Note: the PDK is modified. The flow below ran on ASAP7 with modified .lib files, in which the cells' delays, pin capacitances and power were randomly rescaled. The results are therefore not those of the original ASAP7. The other PDK files (.lef, .gds, wire RC) are unchanged.

<file path="src/rtl/dec38_led_seq.sv">
// Sequential 3-to-8 LED decoder: latches a code, holds it solid, then clears.
// Optional blink-out tail after the hold is compiled in with DEC38_BLINK_EN.
module dec38_led_seq #(
   parameter int HOLD_CYC      = 16,
   parameter int BLINK_DIV     = 4,
   parameter int BLINK_TOGGLES = 6
) (
   input  logic       clk,
   input  logic       rst,
   input  logic       en_i,
   input  logic       valid_i,
   input  logic [2:0] code_i,
   output logic       ready_o,
   output logic [7:0] led_o,
   output logic [2:0] code_o,
   output logic       gs_o
);

   localparam int HW = $clog2(HOLD_CYC) + 1;
   localparam logic [HW-1:0] HOLD_LD = HW'(HOLD_CYC - 1);

   generate
      if (HOLD_CYC < 1 || BLINK_DIV < 1 || BLINK_TOGGLES < 2 ||
          (BLINK_TOGGLES % 2) != 0) begin : g_bad_param
         $error("dec38_led_seq: illegal parameter value");
      end
   endgenerate

`ifdef DEC38_BLINK_EN
   localparam int DW = $clog2(BLINK_DIV) + 1;
   localparam int PW = $clog2(BLINK_TOGGLES) + 1;
   localparam logic [DW-1:0] DIV_LD = DW'(BLINK_DIV - 1);
   localparam logic [PW-1:0] PH_LD  = PW'(BLINK_TOGGLES - 1);
`endif

   typedef enum logic [1:0] {
      IDLE  = 2'd0,
      HOLD  = 2'd1
`ifdef DEC38_BLINK_EN
      ,
      BLINK = 2'd2
`endif
   } state_t;

   state_t          state;
   state_t          state_n;
   logic [HW-1:0]   hold_cnt;
   logic [HW-1:0]   hold_n;
   logic [7:0]      led_n;
   logic [2:0]      code_n;
   logic            gs_n;
   logic            accept;
`ifdef DEC38_BLINK_EN
   logic [DW-1:0]   div_cnt;
   logic [DW-1:0]   div_n;
   logic [PW-1:0]   ph_cnt;
   logic [PW-1:0]   ph_n;
`endif

`ifdef DEC38_BLINK_EN
   assign ready_o = en_i & (state != BLINK);
`else
   assign ready_o = en_i;
`endif

   assign accept = valid_i & ready_o & en_i;

   // Next state, counters and registered outputs; abort beats accept.
   always_comb begin
      state_n = state;
      hold_n  = hold_cnt;
      led_n   = led_o;
      code_n  = code_o;
      gs_n    = gs_o;
`ifdef DEC38_BLINK_EN
      div_n   = div_cnt;
      ph_n    = ph_cnt;
`endif
      if (!en_i) begin
         state_n = IDLE;
         hold_n  = '0;
         led_n   = 8'h00;
         gs_n    = 1'b0;
`ifdef DEC38_BLINK_EN
         div_n   = '0;
         ph_n    = '0;
`endif
      end else if (accept) begin
         state_n = HOLD;
         hold_n  = HOLD_LD;
         led_n   = 8'd1 << code_i;
         code_n  = code_i;
         gs_n    = 1'b1;
      end else begin
         unique case (state)
            IDLE: begin
               led_n = 8'h00;
               gs_n  = 1'b0;
            end
            HOLD: begin
               if (hold_cnt == '0) begin
`ifdef DEC38_BLINK_EN
                  state_n = BLINK;
                  div_n   = DIV_LD;
                  ph_n    = PH_LD;
                  led_n   = 8'h00;
                  gs_n    = 1'b1;
`else
                  state_n = IDLE;
                  led_n   = 8'h00;
                  gs_n    = 1'b0;
`endif
               end else begin
                  hold_n = hold_cnt - HW'(1);
               end
            end
`ifdef DEC38_BLINK_EN
            BLINK: begin
               if (div_cnt == '0) begin
                  if (ph_cnt == '0) begin
                     state_n = IDLE;
                     led_n   = 8'h00;
                     gs_n    = 1'b0;
                  end else begin
                     // Odd remaining count is an off phase, so the next
                     // phase (one fewer) is on when the current is odd.
                     ph_n  = ph_cnt - PW'(1);
                     div_n = DIV_LD;
                     led_n = ph_cnt[0] ? (8'd1 << code_o) : 8'h00;
                  end
               end else begin
                  div_n = div_cnt - DW'(1);
               end
            end
`endif
            default: begin
               state_n = IDLE;
               led_n   = 8'h00;
               gs_n    = 1'b0;
            end
         endcase
      end
   end

   // State, counter and output registers with synchronous reset.
   always_ff @(posedge clk) begin
      if (rst) begin
         state    <= IDLE;
         hold_cnt <= '0;
         led_o    <= 8'h00;
         code_o   <= 3'd0;
         gs_o     <= 1'b0;
`ifdef DEC38_BLINK_EN
         div_cnt  <= '0;
         ph_cnt   <= '0;
`endif
      end else begin
         state    <= state_n;
         hold_cnt <= hold_n;
         led_o    <= led_n;
         code_o   <= code_n;
         gs_o     <= gs_n;
`ifdef DEC38_BLINK_EN
         div_cnt  <= div_n;
         ph_cnt   <= ph_n;
`endif
      end
   end

endmodule

</file>
<file path="config.mk">
export PLATFORM = asap7
export DESIGN_NAME = dec38_led_seq
export DESIGN_NICKNAME = d
export VERILOG_FILES = /design/src/rtl/dec38_led_seq.sv
export SDC_FILE = /design/constraint.sdc
export NUM_CORES = 1
export LEC_CHECK = 0
export ABC_AREA = 0
export BUFFER_PORTS_ARGS = -buffer_cell BUFx4_ASAP7_75t_R
export CORE_MARGIN = 2
export CORE_UTILIZATION = 57
export CORNER = TC
export DETAILED_ROUTE_END_ITERATION = 16
export PLACE_DENSITY = 0.84
export SYNTH_ARGS = -nofsm -noshare
export SYNTH_HDL_FRONTEND = slang
export SYNTH_SLANG_ARGS = --single-unit
export TC_NLDM_LIB_FILES = /design/modified/asap7sc7p5t_AO_RVT_TT_nldm_211120.lib /design/modified/asap7sc7p5t_INVBUF_RVT_TT_nldm_220122.lib /design/modified/asap7sc7p5t_OA_RVT_TT_nldm_211120.lib /design/modified/asap7sc7p5t_SIMPLE_RVT_TT_nldm_211120.lib /design/modified/asap7sc7p5t_SEQ_RVT_TT_nldm_220123.lib
export TNS_END_PERCENT = 1
</file>
<file path="constraint.sdc">
# times in ps, capacitances in fF
create_clock -name clk -period 500 [get_ports clk]
set_input_delay 75 -clock clk [delete_from_list [all_inputs] [get_ports clk]]
set_output_delay 75 -clock clk [all_outputs]
set_load 2 [all_outputs]
</file>
<file path="asap7_excerpts/config.mk">
# From asap7/config.mk (excerpt)
# A value set with ?= is a default, which the design's own settings replace.
export DONT_USE_CELLS          = *x1p*_ASAP7* *xp*_ASAP7*
export DONT_USE_CELLS          += SDF* ICG*
export IO_PLACER_H             ?= M4
export IO_PLACER_V             ?= M5
export MIN_ROUTING_LAYER       ?= M2
export MIN_CLK_ROUTING_LAYER   ?= M4
export MAX_ROUTING_LAYER       ?= M7
</file>
<file path="asap7_excerpts/tech.lef">
# From asap7/lef/asap7_tech_1x_201209.lef (excerpt)
LAYER M2
  TYPE ROUTING ;
  DIRECTION HORIZONTAL ;
  WIDTH 0.018 ;
  PITCH 0.045 0.036 ;
END M2
LAYER M3
  TYPE ROUTING ;
  DIRECTION VERTICAL ;
  PITCH 0.036 ;
  WIDTH 0.018 ;
END M3
LAYER M4
  TYPE ROUTING ;
  DIRECTION HORIZONTAL ;
  PITCH 0.048 ;
  WIDTH 0.024 ;
END M4
LAYER M5
  TYPE ROUTING ;
  DIRECTION VERTICAL ;
  PITCH 0.048 ;
  WIDTH 0.024 ;
END M5
LAYER M6
  TYPE ROUTING ;
  DIRECTION HORIZONTAL ;
  PITCH 0.064 ;
  WIDTH 0.032 ;
END M6
LAYER M7
  TYPE ROUTING ;
  DIRECTION VERTICAL ;
  PITCH 0.064 ;
  WIDTH 0.032 ;
  TYPE ROUTING ;
  DIRECTION VERTICAL ;
END M7
# From asap7/lef/asap7sc7p5t_28_R_1x_220121a.lef (excerpt)
SITE asap7sc7p5t
  CLASS CORE ;
  SIZE 0.054 BY 0.270 ;
END asap7sc7p5t
</file>
<file path="asap7_excerpts/setRC.tcl">
# From asap7/setRC.tcl (excerpt)
# Resistance in kohm and capacitance in fF, per um of wire. Final timing uses extracted values instead.
set_layer_rc -layer M2 -resistance 4.62311E-02 -capacitance 1.84542E-01
set_layer_rc -layer M3 -resistance 3.63251E-02 -capacitance 1.53955E-01
set_layer_rc -layer M4 -resistance 2.03083E-02 -capacitance 1.89434E-01
set_layer_rc -layer M5 -resistance 1.93005E-02 -capacitance 1.71593E-01
set_layer_rc -layer M6 -resistance 1.18619E-02 -capacitance 1.76146E-01
set_layer_rc -layer M7 -resistance 1.25311E-02 -capacitance 1.47030E-01
set_wire_rc -signal -resistance 3.23151E-02 -capacitance 1.73323E-01
set_wire_rc -clock -resistance 5.13971E-02 -capacitance 1.44549E-01
</file>
<file path="asap7_excerpts/modified/cells.lib">
/* modified .lib: these are not the original PDK's values */
/* An excerpt, not the whole library; the values are the modified ones that the flow read. Cells:
   for some kinds of gate, the type with the most total area after synthesis (run 1). It also covers
   part of the worst setup path after synthesis (run 1). Some of that path's arcs have their delay
   table, with only the index points near the path's slews and loads. Of an arc's conditions, only
   those that set its delay on the path are kept. The other tables are samples, cut to their first
   index points. All files have the units and conditions of the first. Other cells, attributes and
   tables are omitted. */
/* /design/modified/asap7sc7p5t_AO_RVT_TT_nldm_211120.lib (modified) */
library (asap7sc7p5t_AO_RVT_TT_nldm_211120) {
  delay_model : table_lookup;
  capacitive_load_unit (1,ff);
  leakage_power_unit : "1pW";
  time_unit : "1ps";
  voltage_unit : "1V";
  nom_voltage : 0.7;
  lu_table_template (delay_template_7x7_x1) {
    variable_1 : input_net_transition;
    variable_2 : total_output_net_capacitance;
  }
  power_lut_template (power_template_7x7_x1) {
    variable_1 : input_transition_time;
    variable_2 : total_output_net_capacitance;
  }
  cell (AO32x1_ASAP7_75t_R) {
    area : 0.11664;
    leakage_power () {
      value : 66.6109;
    }
    pin (Y) {
      direction : output;
      function : "(A1 * A2 * A3) + (B1 * B2)";
      internal_power () {
        related_pin : "B2";
        when : "(!A1 * !A2 * !A3 * B1)";
        rise_power (power_template_7x7_x1) {
          index_1 ("5, 10, 20");
          index_2 ("0.72, 1.44");
          values ( \
            "0.101706, 0.105394", \
            "0.0992069, 0.102853", \
            "0.0953725, 0.098096" \
          );
        }
      }
    }
    pin (A1) {
      direction : input;
      capacitance : 0.401919;
    }
    pin (A2) {
      direction : input;
      capacitance : 0.333498;
    }
    pin (A3) {
      direction : input;
      capacitance : 0.372262;
    }
    pin (B1) {
      direction : input;
      capacitance : 0.354441;
    }
    pin (B2) {
      direction : input;
      capacitance : 0.320906;
    }
  }
  cell (AOI21x1_ASAP7_75t_R) {
    area : 0.11664;
    pin (Y) {
      direction : output;
      function : "(!A1 * !B) + (!A2 * !B)";
      timing () {
        related_pin : "B";
        timing_sense : negative_unate;
        timing_type : combinational;
        when : "(A1 * !A2)";
        cell_rise (delay_template_7x7_x1) {
          index_1 ("10, 20, 40");
          index_2 ("1.44, 2.88");
          values ( \
            "13.8182, 19.1871", \
            "16.8477, 22.155", \
            "21.8948, 28.2817" \
          );
        }
      }
    }
    pin (A1) {
      direction : input;
      capacitance : 0.890016;
    }
    pin (A2) {
      direction : input;
      capacitance : 0.770631;
    }
    pin (B) {
      direction : input;
      capacitance : 0.907496;
    }
  }
}
/* /design/modified/asap7sc7p5t_INVBUF_RVT_TT_nldm_220122.lib (modified) */
library (asap7sc7p5t_INVBUF_RVT_TT_nldm_211120) {
  lu_table_template (delay_template_7x7_x1) {
    variable_1 : input_net_transition;
    variable_2 : total_output_net_capacitance;
  }
  power_lut_template (power_template_7x7_x1) {
    variable_1 : input_transition_time;
    variable_2 : total_output_net_capacitance;
  }
  cell (BUFx3_ASAP7_75t_R) {
    area : 0.08748;
    leakage_power () {
      value : 141.199;
    }
    pin (Y) {
      direction : output;
      function : "A";
      timing () {
        related_pin : "A";
        timing_sense : positive_unate;
        timing_type : combinational;
        cell_rise (delay_template_7x7_x1) {
          index_1 ("5, 10, 20");
          index_2 ("1.44, 2.88");
          values ( \
            "21.777, 25.1951", \
            "24.2934, 27.6944", \
            "28.967, 32.3343" \
          );
        }
      }
    }
    pin (A) {
      direction : input;
      capacitance : 0.761804;
    }
  }
  cell (INVx1_ASAP7_75t_R) {
    area : 0.04374;
    leakage_power () {
      value : 31.7185;
    }
    pin (Y) {
      direction : output;
      function : "!A";
      timing () {
        related_pin : "A";
        timing_sense : negative_unate;
        timing_type : combinational;
        cell_rise (delay_template_7x7_x1) {
          index_1 ("5, 10, 20");
          index_2 ("0.72, 1.44");
          values ( \
            "8.21951, 11.7111", \
            "10.3522, 13.8229", \
            "13.7959, 18.1696" \
          );
        }
      }
      internal_power () {
        related_pin : "A";
        rise_power (power_template_7x7_x1) {
          index_1 ("5, 10, 20");
          index_2 ("0.72, 1.44");
          values ( \
            "0.0778086, 0.0798445", \
            "0.0743917, 0.0763123", \
            "0.0731936, 0.0744077" \
          );
        }
      }
    }
    pin (A) {
      direction : input;
      capacitance : 0.489743;
    }
  }
}
/* /design/modified/asap7sc7p5t_OA_RVT_TT_nldm_211120.lib (modified) */
library (asap7sc7p5t_OA_RVT_TT_nldm_211120) {
  lu_table_template (delay_template_7x7_x1) {
    variable_1 : input_net_transition;
    variable_2 : total_output_net_capacitance;
  }
  cell (OA211x2_ASAP7_75t_R) {
    area : 0.11664;
    leakage_power () {
      value : 79.223;
    }
    pin (Y) {
      direction : output;
      function : "(A1 * B * C) + (A2 * B * C)";
      timing () {
        related_pin : "A1";
        timing_sense : positive_unate;
        timing_type : combinational;
        cell_rise (delay_template_7x7_x1) {
          index_1 ("5, 10, 20");
          index_2 ("1.44, 2.88");
          values ( \
            "26.5702, 30.7987", \
            "27.9933, 32.2271", \
            "31.1193, 35.3378" \
          );
        }
      }
    }
    pin (A1) {
      direction : input;
      capacitance : 0.600353;
    }
    pin (A2) {
      direction : input;
      capacitance : 0.635797;
    }
    pin (B) {
      direction : input;
      capacitance : 0.484389;
    }
    pin (C) {
      direction : input;
      capacitance : 0.497478;
    }
  }
}
/* /design/modified/asap7sc7p5t_SIMPLE_RVT_TT_nldm_211120.lib (modified) */
library (asap7sc7p5t_SIMPLE_RVT_TT_nldm_211120) {
  lu_table_template (delay_template_7x7_x1) {
    variable_1 : input_net_transition;
    variable_2 : total_output_net_capacitance;
  }
  cell (AND4x1_ASAP7_75t_R) {
    area : 0.10206;
    leakage_power () {
      value : 66.332;
    }
    pin (Y) {
      direction : output;
      function : "(A * B * C * D)";
    }
    pin (A) {
      direction : input;
      capacitance : 0.511373;
    }
    pin (B) {
      direction : input;
      capacitance : 0.475168;
    }
    pin (C) {
      direction : input;
      capacitance : 0.472401;
    }
    pin (D) {
      direction : input;
      capacitance : 0.48829;
    }
  }
  cell (AND5x1_ASAP7_75t_R) {
    area : 0.11664;
    pin (Y) {
      direction : output;
      function : "(A * B * C * D * E)";
      timing () {
        related_pin : "D";
        timing_sense : positive_unate;
        timing_type : combinational;
        cell_fall (delay_template_7x7_x1) {
          index_1 ("40, 80");
          index_2 ("5.76, 11.52");
          values ( \
            "63.162, 86.5453", \
            "76.5798, 99.923" \
          );
        }
      }
    }
    pin (A) {
      direction : input;
      capacitance : 0.44329;
    }
    pin (B) {
      direction : input;
      capacitance : 0.402189;
    }
    pin (C) {
      direction : input;
      capacitance : 0.401391;
    }
    pin (D) {
      direction : input;
      capacitance : 0.402629;
    }
    pin (E) {
      direction : input;
      capacitance : 0.434321;
    }
  }
  cell (NAND2x1_ASAP7_75t_R) {
    area : 0.08748;
    leakage_power () {
      value : 41.056;
    }
    pin (Y) {
      direction : output;
      function : "(!A) + (!B)";
      timing () {
        related_pin : "A";
        timing_sense : negative_unate;
        timing_type : combinational;
        cell_rise (delay_template_7x7_x1) {
          index_1 ("5, 10, 20");
          index_2 ("0.72, 1.44, 2.88");
          values ( \
            "8.50922, 10.9399, 15.6807", \
            "9.91585, 12.4263, 17.1513", \
            "12.9156, 15.3787, 20.1622" \
          );
        }
      }
    }
    pin (A) {
      direction : input;
      capacitance : 1.15851;
    }
    pin (B) {
      direction : input;
      capacitance : 1.15869;
    }
  }
  cell (NOR2x1_ASAP7_75t_R) {
    area : 0.08748;
    leakage_power () {
      value : 50.0583;
    }
    pin (Y) {
      direction : output;
      function : "(!A * !B)";
      timing () {
        related_pin : "A";
        timing_sense : negative_unate;
        timing_type : combinational;
        cell_rise (delay_template_7x7_x1) {
          index_1 ("5, 10, 20");
          index_2 ("0.72, 1.44, 2.88");
          values ( \
            "13.0096, 16.9424, 24.69", \
            "15.1173, 19.0811, 26.869", \
            "18.4636, 22.8743, 30.704" \
          );
        }
      }
    }
    pin (A) {
      direction : input;
      capacitance : 0.821115;
    }
    pin (B) {
      direction : input;
      capacitance : 0.834088;
    }
  }
  cell (OR3x1_ASAP7_75t_R) {
    area : 0.08748;
    leakage_power () {
      value : 45.4418;
    }
    pin (Y) {
      direction : output;
      function : "(A) + (B) + (C)";
    }
    pin (A) {
      direction : input;
      capacitance : 0.68615;
    }
    pin (B) {
      direction : input;
      capacitance : 0.641552;
    }
    pin (C) {
      direction : input;
      capacitance : 0.641884;
    }
  }
  cell (OR4x2_ASAP7_75t_R) {
    area : 0.11664;
    pin (Y) {
      direction : output;
      function : "(A) + (B) + (C) + (D)";
      timing () {
        related_pin : "D";
        timing_sense : positive_unate;
        timing_type : combinational;
        cell_fall (delay_template_7x7_x1) {
          index_1 ("10, 20");
          index_2 ("1.44, 2.88, 5.76");
          values ( \
            "46.0197, 50.6895, 58.0251", \
            "47.8627, 52.5178, 59.8674" \
          );
        }
      }
    }
    pin (A) {
      direction : input;
      capacitance : 0.689332;
    }
    pin (B) {
      direction : input;
      capacitance : 0.639829;
    }
    pin (C) {
      direction : input;
      capacitance : 0.636056;
    }
    pin (D) {
      direction : input;
      capacitance : 0.656256;
    }
  }
}
/* /design/modified/asap7sc7p5t_SEQ_RVT_TT_nldm_220123.lib (modified) */
library (asap7sc7p5t_SEQ_RVT_TT_nldm_220123) {
  lu_table_template (delay_template_7x7) {
    variable_1 : input_net_transition;
    variable_2 : total_output_net_capacitance;
  }
  power_lut_template (passive_power_template_7x1) {
    variable_1 : input_transition_time;
  }
  cell (DFFHQNx1_ASAP7_75t_R) {
    area : 0.2916;
    leakage_power () {
      value : 114.868;
    }
    pin (QN) {
      direction : output;
      function : "IQN";
      timing () {
        related_pin : "CLK";
        timing_sense : non_unate;
        timing_type : rising_edge;
        cell_fall (delay_template_7x7) {
          index_1 ("5, 10, 20");
          index_2 ("2.88, 5.76");
          values ( \
            "63.6605, 77.0809", \
            "65.5377, 78.9586", \
            "69.0706, 82.4948" \
          );
        }
      }
    }
    pin (CLK) {
      direction : input;
      capacitance : 0.498473;
      internal_power () {
        when : "(!D * !QN)";
        fall_power (passive_power_template_7x1) {
          index_1 ("5, 10, 20");
          values ( \
            "0.568099, 0.564701, 0.558861" \
          );
        }
      }
    }
    pin (D) {
      direction : input;
      capacitance : 0.586763;
    }
    ff (IQN,IQNN) {
      clocked_on : "CLK";
      next_state : "!D";
    }
  }
}
</file>
The following results are with the modified .lib, not the original.
* Word level (Yosys, flattened, before mapping)
Cells that the tools add are included.
Storage, ports and cells: register bits after elaboration 19, input bits 7, output and inout bits 13, word-level logic and storage cells 41
Operators by class: add/subtract/negate cells 1, equal/unequal tests 5, shift-type cells 1, muxes and demuxes 12, bitwise logic cells 5, reductions and logical operators 10
Operator list (count):
- 8-bit two-way mux | 3
- 4-bit two-way mux | 3
- 2-bit AND reduction | 5
- 1-bit by 3-bit << shifter with 8-bit output, first input constant | 1
- 2-bit != test, second input constant | 3
- 5-bit logical NOT | 1
- 5-bit by 1-bit subtractor with 5-bit output, second input constant | 1
- 1-bit two-way mux | 4
- 2-bit one-hot mux with 2 select lines | 1
- 3-bit != test, second input constant | 1
- 1-bit NOT | 3
- 3-bit OR reduction | 1
- 1-bit bitwise AND | 2
- 2-bit by 1-bit == test with 1-bit output, second input constant | 1
- 2-bit logical NOT | 1
- 2-bit two-way mux | 1
- 2-bit nonzero test | 1
- 2-bit OR reduction | 1

* Depth between registers and ports, before layout
Gate-level depths: netlist (run 1).
depth after elaboration 4, gate-level depth with buffers 5, gate-level depth less buffers 4

* Least setup slack after synthesis (run 1)
Ideal clock, no wire load.
path type register to register, start register hold_cnt[1], end register led_o[0], setup time 20.3 ps, data arrival time 243.2 ps, required time 479.7 ps, slack 236.5 ps, stages on the path, launching flop included 6, clock period less this slack 263.5 ps, cells stage by stage DFFHQNx1 -> AND5x1 -> OR4x2 -> AOI21x1 -> AO32x1 -> BUFx3
On the way: longest elaborated chain between the ends 2
RTL lines:
- from (decl) | RTL line 47 | logic [HW-1:0] hold_cnt;
- from (signal assigned) | RTL line 159 | hold_cnt <= hold_n;
- 5-bit logical NOT | RTL line 101 | if (hold_cnt == '0) begin
- 3-bit != test (no line)
- to (signal assigned) | RTL line 160 | led_o <= led_n;
- to (decl) | RTL line 14 | output logic [7:0] led_o,
Every way passes these cells. A chain may end at the register's enable or synchronous reset.

* Final worst setup path (run 1)
start register gs_o, end output port gs_o
RTL lines:
- from (decl) | RTL line 16 | output logic gs_o
- from (signal assigned) | RTL line 162 | gs_o <= gs_n;
No word-level cell between the ends.

* Use of the excerpt's cells after synthesis (run 1)
Cells by type:
- DFFHQNx1 | count 18, area of all instances 5.249 um2
- INVx1 | count 22, area of all instances 0.962 um2
- AO32x1 | count 8, area of all instances 0.933 um2
- BUFx3 | count 8, area of all instances 0.700 um2
- NAND2x1 | count 8, area of all instances 0.700 um2
- OA211x2 | count 5, area of all instances 0.583 um2
- AND4x1 | count 3, area of all instances 0.306 um2
- NOR2x1 | count 3, area of all instances 0.262 um2
- OR3x1 | count 3, area of all instances 0.262 um2
- AND5x1 | count 2, area of all instances 0.233 um2
- AOI21x1 | count 2, area of all instances 0.233 um2
- OR4x2 | count 1, area of all instances 0.117 um2
- types not in the excerpt (8) | count 10, area of all instances 0.962 um2
- total | count 93, area of all instances 11.504 um2

* Slew, load and delay along the worst setup path after synthesis (run 1)
Ideal clock, no wire load.
Start of the path: path type register to register, clock arrival at the launching flip-flop 0.0 ps
Arcs:
- DFFHQNx1 | pins CLK -> QN, edges rise -> fall, input slew 0.0 ps, fanout 7, load capacitance 4.05 fF, cell delay 67.2 ps, arrival at the output 67.2 ps
- AND5x1 | pins D -> Y, edges fall -> fall, input slew 45.7 ps, fanout 2, load capacitance 1.30 fF, cell delay 47.0 ps, arrival at the output 114.2 ps
- OR4x2 | pins D -> Y, edges fall -> fall, input slew 16.4 ps, fanout 3, load capacitance 3.24 fF, cell delay 52.8 ps, arrival at the output 167.0 ps
- AOI21x1 | pins B -> Y, edges fall -> rise, input slew 23.8 ps, fanout 8, load capacitance 2.84 fF, cell delay 23.1 ps, arrival at the output 190.1 ps
- AO32x1 | pins B1 -> Y, edges rise -> rise, input slew 31.4 ps, fanout 1, load capacitance 0.76 fF, cell delay 29.1 ps, arrival at the output 219.2 ps
- BUFx3 | pins A -> Y, edges rise -> rise, input slew 13.8 ps, fanout 1, load capacitance 0.59 fF, cell delay 24.1 ps, arrival at the output 243.2 ps
At the end point: data arrival time 243.2 ps, required time 479.7 ps, slack 236.5 ps

The following results are with the modified .lib, not the original.
==> run summary, run 1 <==
Number of clock sinks = 18
Worst EP arrival = 193 ps
Total cell area at the placement stage = 13.6 um^2
Worst setup timing slack at the placement stage = 236 ps
Synth-to-layout area growth = 20.1%
Combinational fraction of design power = 13.9%
Number of global-route vias before repair = 762
Minimum setup slack in the final design = 232 ps
Number of failing hold endpoints at the final stage = 0
Worst-path clk slew = 41 ps
Yosys warning count = 1
Switching part of the total = 26.3%
Dominant synthesized flop cell = DFFHQNx1_ASAP7_75t_R
End of the critical path = gs_o
CTS HTree Levels = 1
Syn_nets = 100
Chip height = 8.49 um
Netlist area before placement = 11.5 um^2
Most numerous cell types in the synthesized netlist = INVx1_ASAP7_75t_R, DFFHQNx1_ASAP7_75t_R, AO32x1_ASAP7_75t_R, BUFx3_ASAP7_75t_R, NAND2x1_ASAP7_75t_R
Biggest fanout along the worst timing path = 2
Setup clock skew after layout = 4.17 ps
VDD IR max = 0.00157 V
Int Pwr = 52.8 uW
Final TNS setup = 0 ps
Core area = 19.1 um^2
Maximum root-to-sink buffer count = 2
Setup Viol. Count Final = 0
Violation count after the first detailed-routing iteration = 52
Residual DRC count = 0
Top-area cell type share of the netlist area = 45.6%
Tightest hold margin = 45.5 ps
Relative contribution of sequential cells to total power = 62.1%
Library cell with the largest summed area after synthesis = DFFHQNx1_ASAP7_75t_R
Mean Syn Cell Area = 0.124 um^2
Worst skew pair latency = 65 ps
Area of all placed cells without fillers = 13.8 um^2
Number of vias in the routed layout = 822
Post-cts repair resize count = 0
Minimum setup slack among reg-to-reg paths = 239 ps
Number of distinct library cells after synthesis = 20
Diodes inserted = 0
Filler Cells Inserted = 106
Nature of the critical path endpoint = output pin
Leak = 7.06 nW
Fraction of the yosys area taken by sequential cells = 45.6%
Crit path time final = 268 ps
Number of buffers created by CTS = 3
First-pass GRT wire length = 352 um
Length of the first detailed-routing pass in iterations = 3
Launch instance of the worst register-to-register path = hold_cnt[1]
Sort of element at the start of the critical path = register
Count of state elements after synthesis = 18
Run status = completed
Routed wire length = 217 um
Hold buffer count at CTS = 0
Pwr Density = 5190 nW/um^2
Initial standard-cell utilization of the core = 60.1%
Combined global-route utilization of all metal layers = 3.87%
Total Die Area = 72.1 um^2
Startpoint of the worst setup timing path = gs_o
Remaining global-route overflow = 0
Part of the power in the clock network = 24.0%
Upper clock frequency limit = 3.73 GHz
Share of synthesized registers carrying an async set or reset = 0%
Slew headroom = 76.6%
CTS tree = built
Required time at the worst-slack endpoint = 425 ps
Cell with the most instances after synthesis = INVx1_ASAP7_75t_R
Net Sw Power = 18.8 uW
Worst-margin pin slew = 74.8 ps
Setup repair after global routing missed its margin = false
Gp weighted congestion = 0.519
Number of rows created at floorplan = 16
Wire length per cell after detailed routing = 1.57 um
Root buf cell = BUFx2_ASAP7_75t_R
Path type of the worst setup path = reg -> out
Path depth of the worst reg2reg path = 4
Final HPWL DP = 173 um
Util after Layout = 72.3%
Post-Syn Instances = 93
Fraction of layout instances using a drive strength above 1 = 29.2%
Period Utilization, post-route = 53.6%
Setup Fix Bufs, Post-CTS = 0
Input/output buffers = 19
Worst hold path class = in -> reg
Detail-routed via count per cell = 5.96
Final Max Tran Viols = 0
Top-level I/O count = 20
Count of nets after finishing = 115
Max-Cap Viols = 0
Pin count of the biggest net entering global routing = 11
Die extent in x = 8.49 um
Critical register-to-register path endpoint = led_o[7]
Antenna viol nets, final = 0
Cell types occupying the most area after synthesis = DFFHQNx1_ASAP7_75t_R, INVx1_ASAP7_75t_R, AO32x1_ASAP7_75t_R, BUFx3_ASAP7_75t_R, NAND2x1_ASAP7_75t_R
sequential cells by signal, indices dropped and copies added (netlist names):
name	flops
state	1
code_o	3
gs_o	1
hold_cnt	5
led_o	8
worst min path at each step:
stage	from	to	cells past startpoint
after CTS	code_i[1]	led_o[2]	2
final	code_i[1]	led_o[2]	2
after global placement	gs_o	gs_o	1
after detailed placement	gs_o	gs_o	1
after global routing	code_i[1]	led_o[2]	2
after floorplan	gs_o	gs_o	1
per-layer routing:
layer  global-route usage, %  wire, um  up-vias
M1                         -         -      338
M2                      8.38        89      419
M3                      6.96        92       51
M4                      2.11        24       14
M5                      1.55        10        0
M6                         0         0        0
M7                         0         0        -
cells in the final DEF (no fill, tap or decap), types with 2 or more instances in the layout:
cell                  instances
AO32x1_ASAP7_75t_R            8
OA211x2_ASAP7_75t_R           5
AND4x1_ASAP7_75t_R            3
OR3x1_ASAP7_75t_R             3
NOR2x1_ASAP7_75t_R            3
NAND2x1_ASAP7_75t_R           8
AOI21x1_ASAP7_75t_R           2
BUFx2_ASAP7_75t_R             3
INVx1_ASAP7_75t_R            22
AND5x1_ASAP7_75t_R            2
BUFx4_ASAP7_75t_R            19
DFFHQNx1_ASAP7_75t_R         18
AND3x1_ASAP7_75t_R            2
OA21x2_ASAP7_75t_R            2
power by group through the flow:
stage	clock [mW]	combinational (mW)	sequential (mW)
final	0.0172	0.00993	0.0445
after global routing	0.0191	0.0104	0.0446
after CTS	0.0174	0.00994	0.0445
after detailed placement	0	0.00987	0.0464
after global placement	0	0.00978	0.0464
after floorplan	0	0.00652	0.0463
critical path, cell delays in order, from the launching register on:
cell                  delay [ps]
DFFHQNx1_ASAP7_75t_R          71
INVx1_ASAP7_75t_R             15
BUFx4_ASAP7_75t_R             41
logic make-up (layout without fill, tap and decap cells):
family          count (synthesis)  count (layout)  synth area share, %
simple gates                   25              25                 20.5
flops                          18              18                 45.6
compound gates                 19              19                 18.8
buf+inv                        31              44                 15.1
area by class of cell:
| class | instances | area [um^2] | area share, % |
|---|---|---|---|
| tap | 32 | 0.933 | 6.75 |
| clock buffer | 3 | 0.219 | 1.58 |
| sequential | 18 | 5.25 | 38.0 |
| inverter | 22 | 0.962 | 6.96 |
| timing repair buffer | 19 | 1.94 | 14.0 |
| multi-input combinational | 44 | 4.52 | 32.7 |
per-stage QoR:
| step | power (mW) | cells |
|---|---|---|
| after floorplan | 0.0528 | 93 |
| after global placement | 0.0562 | 135 |
| after detailed placement | 0.0563 | 135 |
| after CTS | 0.0719 | 138 |
| after global routing | 0.0741 | 138 |
| final | 0.0717 | 138 |
No activity file was read; power rests on OpenSTA's default activity.
==> inputs of run 2 (changes only) <==
--- a/config.mk
+++ b/config.mk
@@ -8,10 +8,10 @@
 export ABC_AREA = 0
 export BUFFER_PORTS_ARGS = -buffer_cell BUFx4_ASAP7_75t_R
 export CORE_MARGIN = 2
-export CORE_UTILIZATION = 57
+export CORE_UTILIZATION = 47
 export CORNER = TC
 export DETAILED_ROUTE_END_ITERATION = 16
-export PLACE_DENSITY = 0.84
+export PLACE_DENSITY = 0.74
 export SYNTH_ARGS = -nofsm -noshare
 export SYNTH_HDL_FRONTEND = slang
 export SYNTH_SLANG_ARGS = --single-unit
==> constraint.sdc (replaced) <==
# times in ps, capacitances in fF
create_clock -name clk -period 230 [get_ports clk]
set_input_delay 34.5 -clock clk [delete_from_list [all_inputs] [get_ports clk]]
set_output_delay 34.5 -clock clk [all_outputs]
set_load 2 [all_outputs]
The following results are with the modified .lib, not the original.
==> run summary, run 2 (same netlist as run 1, synthesis figures left out) <==
Run status = complete, but fails checks (was completed)
Violated checks = setup timing
Crit path time final = 239 ps
Antenna viol nets, final = 0 (unchanged)
Worst skew pair latency = 68 ps (was 65 ps)
Upper clock frequency limit = 4.18 GHz
Total power = 175 uW (was 71.7 uW)
Minimum setup slack among reg-to-reg paths = -9 ps (was 239 ps)
Largest registers = led_o: 8 flops, hold_cnt: 5 flops, code_o: 3 flops (unchanged)
Leak = 9.26 nW (was 7.06 nW)
Uppermost signal routing layer after detailed routing = M5 (unchanged)
Initial standard-cell utilization of the core = 51.6% (was 60.1%)
CTS HTree Levels = 1 (unchanged)
Max-Cap Viols = 0 (unchanged)
Biggest fanout along the worst timing path = 8 (was 2)
Worst-path clk slew = 46 ps (was 41 ps)
Synth-to-layout area growth = 35.9% (was 20.1%)
Required time at the worst-slack endpoint = 286 ps (was 425 ps)
Nature of the critical path endpoint = register (was output pin)
Number of rows created at floorplan = 17 (was 16)
M3 routed wirelength = 117 um (was 92 um)
VDD IR max = 0.00432 V (was 0.00157 V)
Filler Cells Inserted = 114 (was 106)
Diodes inserted = 0 (unchanged)
Top-level I/O count = 20 (unchanged)
Length of routed wiring on M2 = 80 um (was 89 um)
Worst hold path class = in -> reg (unchanged)
First-pass GRT wire length = 388 um (was 352 um)
Setup clock skew after layout = 5.13 ps (was 4.17 ps)
Launch instance of the worst register-to-register path = hold_cnt[1] (unchanged)
Path type of the worst setup path = reg -> reg (was reg -> out)
Sort of element at the start of the critical path = register (unchanged)
Wire length per cell after detailed routing = 1.49 um (was 1.57 um)
Number of buffers created by CTS = 3 (unchanged)
Cell Count, Final, Fillers Out = 158 (was 138)
Total Die Area = 80.0 um^2 (was 72.1 um^2)
Residual DRC count = 0 (unchanged)
Number of clock sinks = 18 (unchanged)
Setup repair after global routing missed its margin = true (was false)
Final HPWL DP = 177 um (was 173 um)
Total cell area at the placement stage = 14.3 um^2 (was 13.6 um^2)
Period Utilization, post-route = 104%
Path depth of the worst reg2reg path = 4 (unchanged)
Area used by multi-input combinational logic = 4.52 um^2 (unchanged)
Area of all placed cells without fillers = 15.6 um^2 (was 13.8 um^2)
Critical register-to-register path endpoint = led_o[6] (was led_o[7])
Maximum root-to-sink buffer count = 2 (unchanged)
Detail-routed via count per cell = 5.90 (was 5.96)
Number of failing hold endpoints at the final stage = 0 (unchanged)
CTS tree = built (unchanged)
Commonest cells after routing, fill and taps aside = INVx1_ASAP7_75t_R, DFFHQNx1_ASAP7_75t_R, BUFx4_ASAP7_75t_R, BUFx3_ASAP7_75t_R (was INVx1_ASAP7_75t_R, BUFx4_ASAP7_75t_R, DFFHQNx1_ASAP7_75t_R, AO32x1_ASAP7_75t_R, NAND2x1_ASAP7_75t_R)
Number of global-route vias before repair = 847 (was 762)
Chip height = 8.95 um (was 8.49 um)
Final Max Tran Viols = 0 (unchanged)
Remaining global-route overflow = 0 (unchanged)
Setup Viol. Count Final = 11 (was 0)
Number of vias in the routed layout = 932 (was 822)
Flip-flop count of the largest register, all copies and words added = 8 (unchanged)
Length of the first detailed-routing pass in iterations = 3 (unchanged)
Minimum setup slack in the final design = -9.41 ps (was 232 ps)
Register with the highest flop count = led_o (unchanged)
Count of nets after finishing = 132 (was 115)
End of the critical path = led_o[6] (was gs_o)
Sequential cell area = 5.25 um^2 (unchanged)
Violation count after the first detailed-routing iteration = 32 (was 52)
Root buf cell = BUFx2_ASAP7_75t_R (unchanged)
Core area = 22.3 um^2 (was 19.1 um^2)
Total M4 wirelength after detailed routing = 23 um (was 24 um)
Pwr Density = 11200 nW/um^2 (was 5190 nW/um^2)
Routed wire length = 235 um (was 217 um)
Tightest hold margin = 5.68 ps (was 45.5 ps)
Worst-margin pin slew = 57.5 ps (was 74.8 ps)
Gp weighted congestion = 0.508 (was 0.519)
Inst Count DP = 144 (was 135)
Combined global-route utilization of all metal layers = 3.79% (was 3.87%)
Worst setup timing slack at the placement stage = -10.3 ps (was 236 ps)
Input/output buffers = 19 (unchanged)
Startpoint of the worst setup timing path = hold_cnt[1] (was gs_o)
Fraction of layout instances using a drive strength above 1 = 42.7% (was 29.2%)
Worst EP arrival = 295 ps (was 193 ps)
Die extent in x = 8.95 um (was 8.49 um)
Pin count of the biggest net entering global routing = 11 (unchanged)
Slew headroom = 82.0% (was 76.6%)
## run 2: cell count changes in the layout (fill, tap and decap cells not counted), sizes merged
cell	previous run	this run
BUF	22	40
## run 2: how the worst min path moves through the flow
stage              start     endpoint  slack, ps  cells after the start
3_5_place_dp        gs_o         gs_o         57                      1
6_report             rst     state[0]          6                      3
5_1_grt             en_i  hold_cnt[2]          3                      2
4_1_cts        code_i[1]     led_o[3]        0.2                      2
2_1_floorplan       en_i  hold_cnt[2]         40                      1
3_3_place_gp        gs_o         gs_o         56                      1
## run 2: area by class of cell
class	count	area share [%]
Multi-Input combinational cell	44	28.9
Clock buffer	4	2.52
Inverter	22	6.53
Timing Repair Buffer	36	22.1
Tap cell	34	6.34
Sequential cell	18	33.6
## run 2: worst max-delay path: stages, from the launching register on
cell and delay (ps):
DFFHQNx1_ASAP7_75t_R 78, AND5x1_ASAP7_75t_R 49, OR4x2_ASAP7_75t_R 47, AOI21x1_ASAP7_75t_R 25, AO32x1_ASAP7_75t_R 28
## run 2: what timing repair did
item                       CTS  global route
hold endpoints to repair     0             4
setup buffers                5             3
hold buffers                 0             2
resized for setup            2             6
setup endpoints to repair   15            18
pin swaps                    4             0
gates cloned                 0             0
## run 2: per-layer routing
layer / track usage (%) / vias up
M7: 0 / -
M1: - / 373
M6: 0 / 0
M4: 2.22 / 18
M5: 1.94 / 0
M3: 7.55 / 55
M2: 6.87 / 486
## run 2: per-stage QoR
step / TNS [ps] / utilization, %
2_1_floorplan: -235 / -
3_3_place_gp: -77.9 / 64.0
3_5_place_dp: -93.8 / 64.0
4_1_cts: -69.6 / 67.8
5_1_grt: -153 / 70.1
6_report: -81.2 / 70.1
## run 2: report_power, final
group / switching (mW) / internal [mW] / total [mW]
Sequential: 0.00255 / 0.0940 / 0.0965
Clock: 0.0304 / 0.0215 / 0.0519
Combinational: 0.0131 / 0.0134 / 0.0265
==> inputs of run 3 (changes only) <==
--- a/config.mk
+++ b/config.mk
@@ -5,13 +5,13 @@
 export SDC_FILE = /design/constraint.sdc
 export NUM_CORES = 1
 export LEC_CHECK = 0
-export ABC_AREA = 0
+export ABC_AREA = 1
 export BUFFER_PORTS_ARGS = -buffer_cell BUFx4_ASAP7_75t_R
 export CORE_MARGIN = 2
-export CORE_UTILIZATION = 47
+export CORE_UTILIZATION = 49
 export CORNER = TC
 export DETAILED_ROUTE_END_ITERATION = 16
-export PLACE_DENSITY = 0.74
+export PLACE_DENSITY = 0.76
 export SYNTH_ARGS = -nofsm -noshare
 export SYNTH_HDL_FRONTEND = slang
 export SYNTH_SLANG_ARGS = --single-unit
==> constraint.sdc (replaced) <==
# times in ps, capacitances in fF
create_clock -name clk -period 230 [get_ports clk]
set_input_delay 34.5 -clock clk [delete_from_list [all_inputs] [get_ports clk]]
set_output_delay 34.5 -clock clk [all_outputs]
set_load 0.5 [all_outputs]
The following results are with the modified .lib, not the original.
==> run summary, run 3 <==
Top-area cell type share of the netlist area = 38.5% (was 45.6%)
Max-Cap Viols = 0 (unchanged)
Most frequent standard cell in the layout excluding fill and tap cells = AOI21x1_ASAP7_75t_R
Crit path time final = 225 ps (was 239 ps)
Final TNS setup = 0 ps (was -81.2 ps)
WP buf/inv = 1 (was 0)
Cell with the most instances after synthesis = INVx1_ASAP7_75t_R (unchanged)
Mean Syn Cell Area = 0.130 um^2 (was 0.124 um^2)
Setup repair after global routing missed its margin = true (unchanged)
Dominant synthesized flop cell = DFFHQNx1_ASAP7_75t_R (unchanged)
Number of distinct library cells after synthesis = 20 (unchanged)
Max stage delay on crit path = 78 ps (about the same)
Die extent in x = 9.27 um (was 8.95 um)
Number of failing hold endpoints at the final stage = 0 (unchanged)
Register with the highest flop count = led_o (unchanged)
CTS tree = built (unchanged)
Worst EP arrival = 280 ps (was 295 ps)
CTS HTree Levels = 1 (unchanged)
Largest registers = led_o: 8 flops, hold_cnt: 5 flops, code_o: 3 flops (unchanged)
Series of cell instances along the critical path = NAND2x2 -> NOR2x2 -> AOI21x1 -> BUFx6f -> NAND3x1 -> AOI21x1 (was AND5x1 -> OR4x2 -> AOI21x1 -> AO32x1)
Initial standard-cell utilization of the core = 54.1% (was 51.6%)
Path type of the worst setup path = reg -> reg (unchanged)
Total Die Area = 86.0 um^2 (was 80.0 um^2)
Setup clock skew after layout = 5.57 ps (was 5.13 ps)
Maximum root-to-sink buffer count = 2 (unchanged)
Yosys warning count = 1 (unchanged)
Critical Path Slowest Stage Cell = DFFHQNx1_ASAP7_75t_R (unchanged)
Diodes inserted = 0 (unchanged)
Upper clock frequency limit = 4.45 GHz (was 4.18 GHz)
Length of the first detailed-routing pass in iterations = 2 (was 3)
Number of global-route vias before repair = 851 (was 847)
Number of rows created at floorplan = 18 (was 17)
Library cell with the largest summed area after synthesis = DFFHQNx1_ASAP7_75t_R (unchanged)
Detail-routed via count per cell = 5.25 (was 5.90)
Worst skew pair latency = 69 ps (was 68 ps)
Share of synthesized registers carrying an async set or reset = 0% (unchanged)
Sort of element at the start of the critical path = register (unchanged)
Number of buffers created by CTS = 3 (unchanged)
Antenna viol nets, final = 0 (unchanged)
Minimum setup slack in the final design = 5.27 ps (was -9.41 ps)
Final Max Tran Viols = 0 (unchanged)
Worst-margin pin slew = 66.5 ps (was 57.5 ps)
Commonest cells after routing, fill and taps aside = AOI21x1_ASAP7_75t_R, DFFHQNx1_ASAP7_75t_R, BUFx4_ASAP7_75t_R, INVx1_ASAP7_75t_R (was INVx1_ASAP7_75t_R, DFFHQNx1_ASAP7_75t_R, BUFx4_ASAP7_75t_R, BUFx3_ASAP7_75t_R)
Gate family responsible for the most delay along the worst path = flip-flops (was simple AND/OR/NAND/NOR gates)
Wire length per cell after detailed routing = 1.41 um (was 1.49 um)
Pin count of the biggest net entering global routing = 11 (unchanged)
Most numerous cell types in the synthesized netlist = INVx1_ASAP7_75t_R, AOI21x1_ASAP7_75t_R, DFFHQNx1_ASAP7_75t_R (was INVx1_ASAP7_75t_R, DFFHQNx1_ASAP7_75t_R, AO32x1_ASAP7_75t_R, BUFx3_ASAP7_75t_R, NAND2x1_ASAP7_75t_R)
Dominant cell type by count on the critical path = AOI21x1_ASAP7_75t_R
Nature of the critical path endpoint = register (unchanged)
Combined global-route utilization of all metal layers = 3.51% (was 3.79%)
Netlist area before placement = 13.6 um^2 (was 11.5 um^2)
Number of clock sinks = 18 (unchanged)
Syn_nets = 112 (was 100)
Gp weighted congestion = 0.501 (was 0.508)
Slew headroom = 79.2% (was 82.0%)
Post-Syn Instances = 105 (was 93)
Synth-to-layout area growth = 31.8% (was 35.9%)
Routed wire length = 241 um (was 235 um)
Count of nets after finishing = 143 (was 132)
Input/output buffers = 19 (unchanged)
Flip-flop count of the largest register, all copies and words added = 8 (unchanged)
Pwr Density = 9900 nW/um^2 (was 11200 nW/um^2)
Minimum setup slack among reg-to-reg paths = 5 ps (was -9 ps)
Remaining global-route overflow = 0 (unchanged)
Period Utilization, post-route = 97.7% (was 104%)
Setup Viol. Count Final = 0 (was 11)
Final HPWL DP = 199 um (was 177 um)
Number of vias in the routed layout = 897 (was 932)
Core area = 25.2 um^2 (was 22.3 um^2)
VDD IR max = 0.00490 V (was 0.00432 V)
Count of state elements after synthesis = 18 (unchanged)
Cell types occupying the most area after synthesis = DFFHQNx1_ASAP7_75t_R, AOI21x1_ASAP7_75t_R, NAND3x1_ASAP7_75t_R, INVx1_ASAP7_75t_R, NAND2x1_ASAP7_75t_R (was DFFHQNx1_ASAP7_75t_R, INVx1_ASAP7_75t_R, AO32x1_ASAP7_75t_R, BUFx3_ASAP7_75t_R, NAND2x1_ASAP7_75t_R)
Run status = completed (was complete, but fails checks)
Violation count after the first detailed-routing iteration = 14 (was 32)
Required time at the worst-slack endpoint = 285 ps (was 286 ps)
Top-level I/O count = 20 (unchanged)
Residual DRC count = 0 (unchanged)
Chip height = 9.27 um (was 8.95 um)
Total power = 178 uW (was 175 uW)
Worst setup timing slack at the placement stage = 6.27 ps (was -10.3 ps)
Leak = 9.62 nW (was 9.26 nW)
Fraction of layout instances using a drive strength above 1 = 40.0% (was 42.7%)
Worst-path clk slew = 48 ps (was 46 ps)
Root buf cell = BUFx2_ASAP7_75t_R (unchanged)
Worst hold path class = in -> reg (unchanged)
Biggest fanout along the worst timing path = 9 (was 8)
First-pass GRT wire length = 391 um (was 388 um)
Fraction of the yosys area taken by sequential cells = 38.5% (was 45.6%)
## run 3: repair_timing
action,CTS,global route
resized for setup,3,8
hold buffers,1,1
hold endpoints to repair,1,3
endpoints found under the setup margin,3,17
setup buffers,0,2
## run 3: worst paths after layout
| check | cells past startpoint | end | start |
|---|---|---|---|
| max reg2reg | 6 | led_o[4] | hold_cnt[1] |
| min reg2reg | 1 | gs_o | gs_o |
| max | 6 | led_o[4] | hold_cnt[1] |
| min | 3 | led_o[1] | code_i[1] |
## run 3: logic make-up (layout without fill, tap and decap cells)
logic type,Yosys count,count (layout),share of synthesized area (%)
compound gates,26,26,22.3
xor+xnor,2,2,2.36
buf+inv,29,59,11.0
flops,18,18,38.5
simple gates,30,30,25.8
## run 3: routing by layer
| layer | routed length, um | GRT usage (%) |
|---|---|---|
| M2 | 102 | 7.66 |
| M3 | 103 | 5.98 |
| M4 | 19 | 1.86 |
| M5 | 15 | 1.84 |
| M6 | 0 | 0 |
| M7 | 0 | 0 |
## run 3: power breakdown
part	internal (mW)	switching, mW
sequential	0.0934	0.00132
combinational	0.0123	0.0179
clock	0.0215	0.0313
total	0.127	0.0505
## run 3: worst reg2reg max path, delay by kind of cell, from the launching register on
| kind | cells | stage delay, ps |
|---|---|---|
| and+or+nand+nor | 3 | 57 |
| buffers and inverters | 1 | 43 |
| DFF | 1 | 78 |
| AOI/OAI and AO/OA | 2 | 33 |
## run 3: cell type report
cell class              instances  area (um^2)
clock buffers                   4        0.394
fillers                       141         7.25
inverters                      25         1.25
multi-input cells              58         6.87
flip-flops and latches         18         5.25
well taps                      36         1.05
repair buffers                 30         3.13
## run 3: per-stage QoR
stage	util (%)	hold slack, ps	instance area, um^2	std cells
2_1_floorplan	-	42.6	13.6	105
3_3_place_gp	67.8	58.7	17.1	163
4_1_cts	69.8	0.160	17.6	168
5_1_grt	71.2	0.684	17.9	171
3_5_place_dp	67.8	58.5	17.1	163
6_report	71.2	3.71	17.9	171
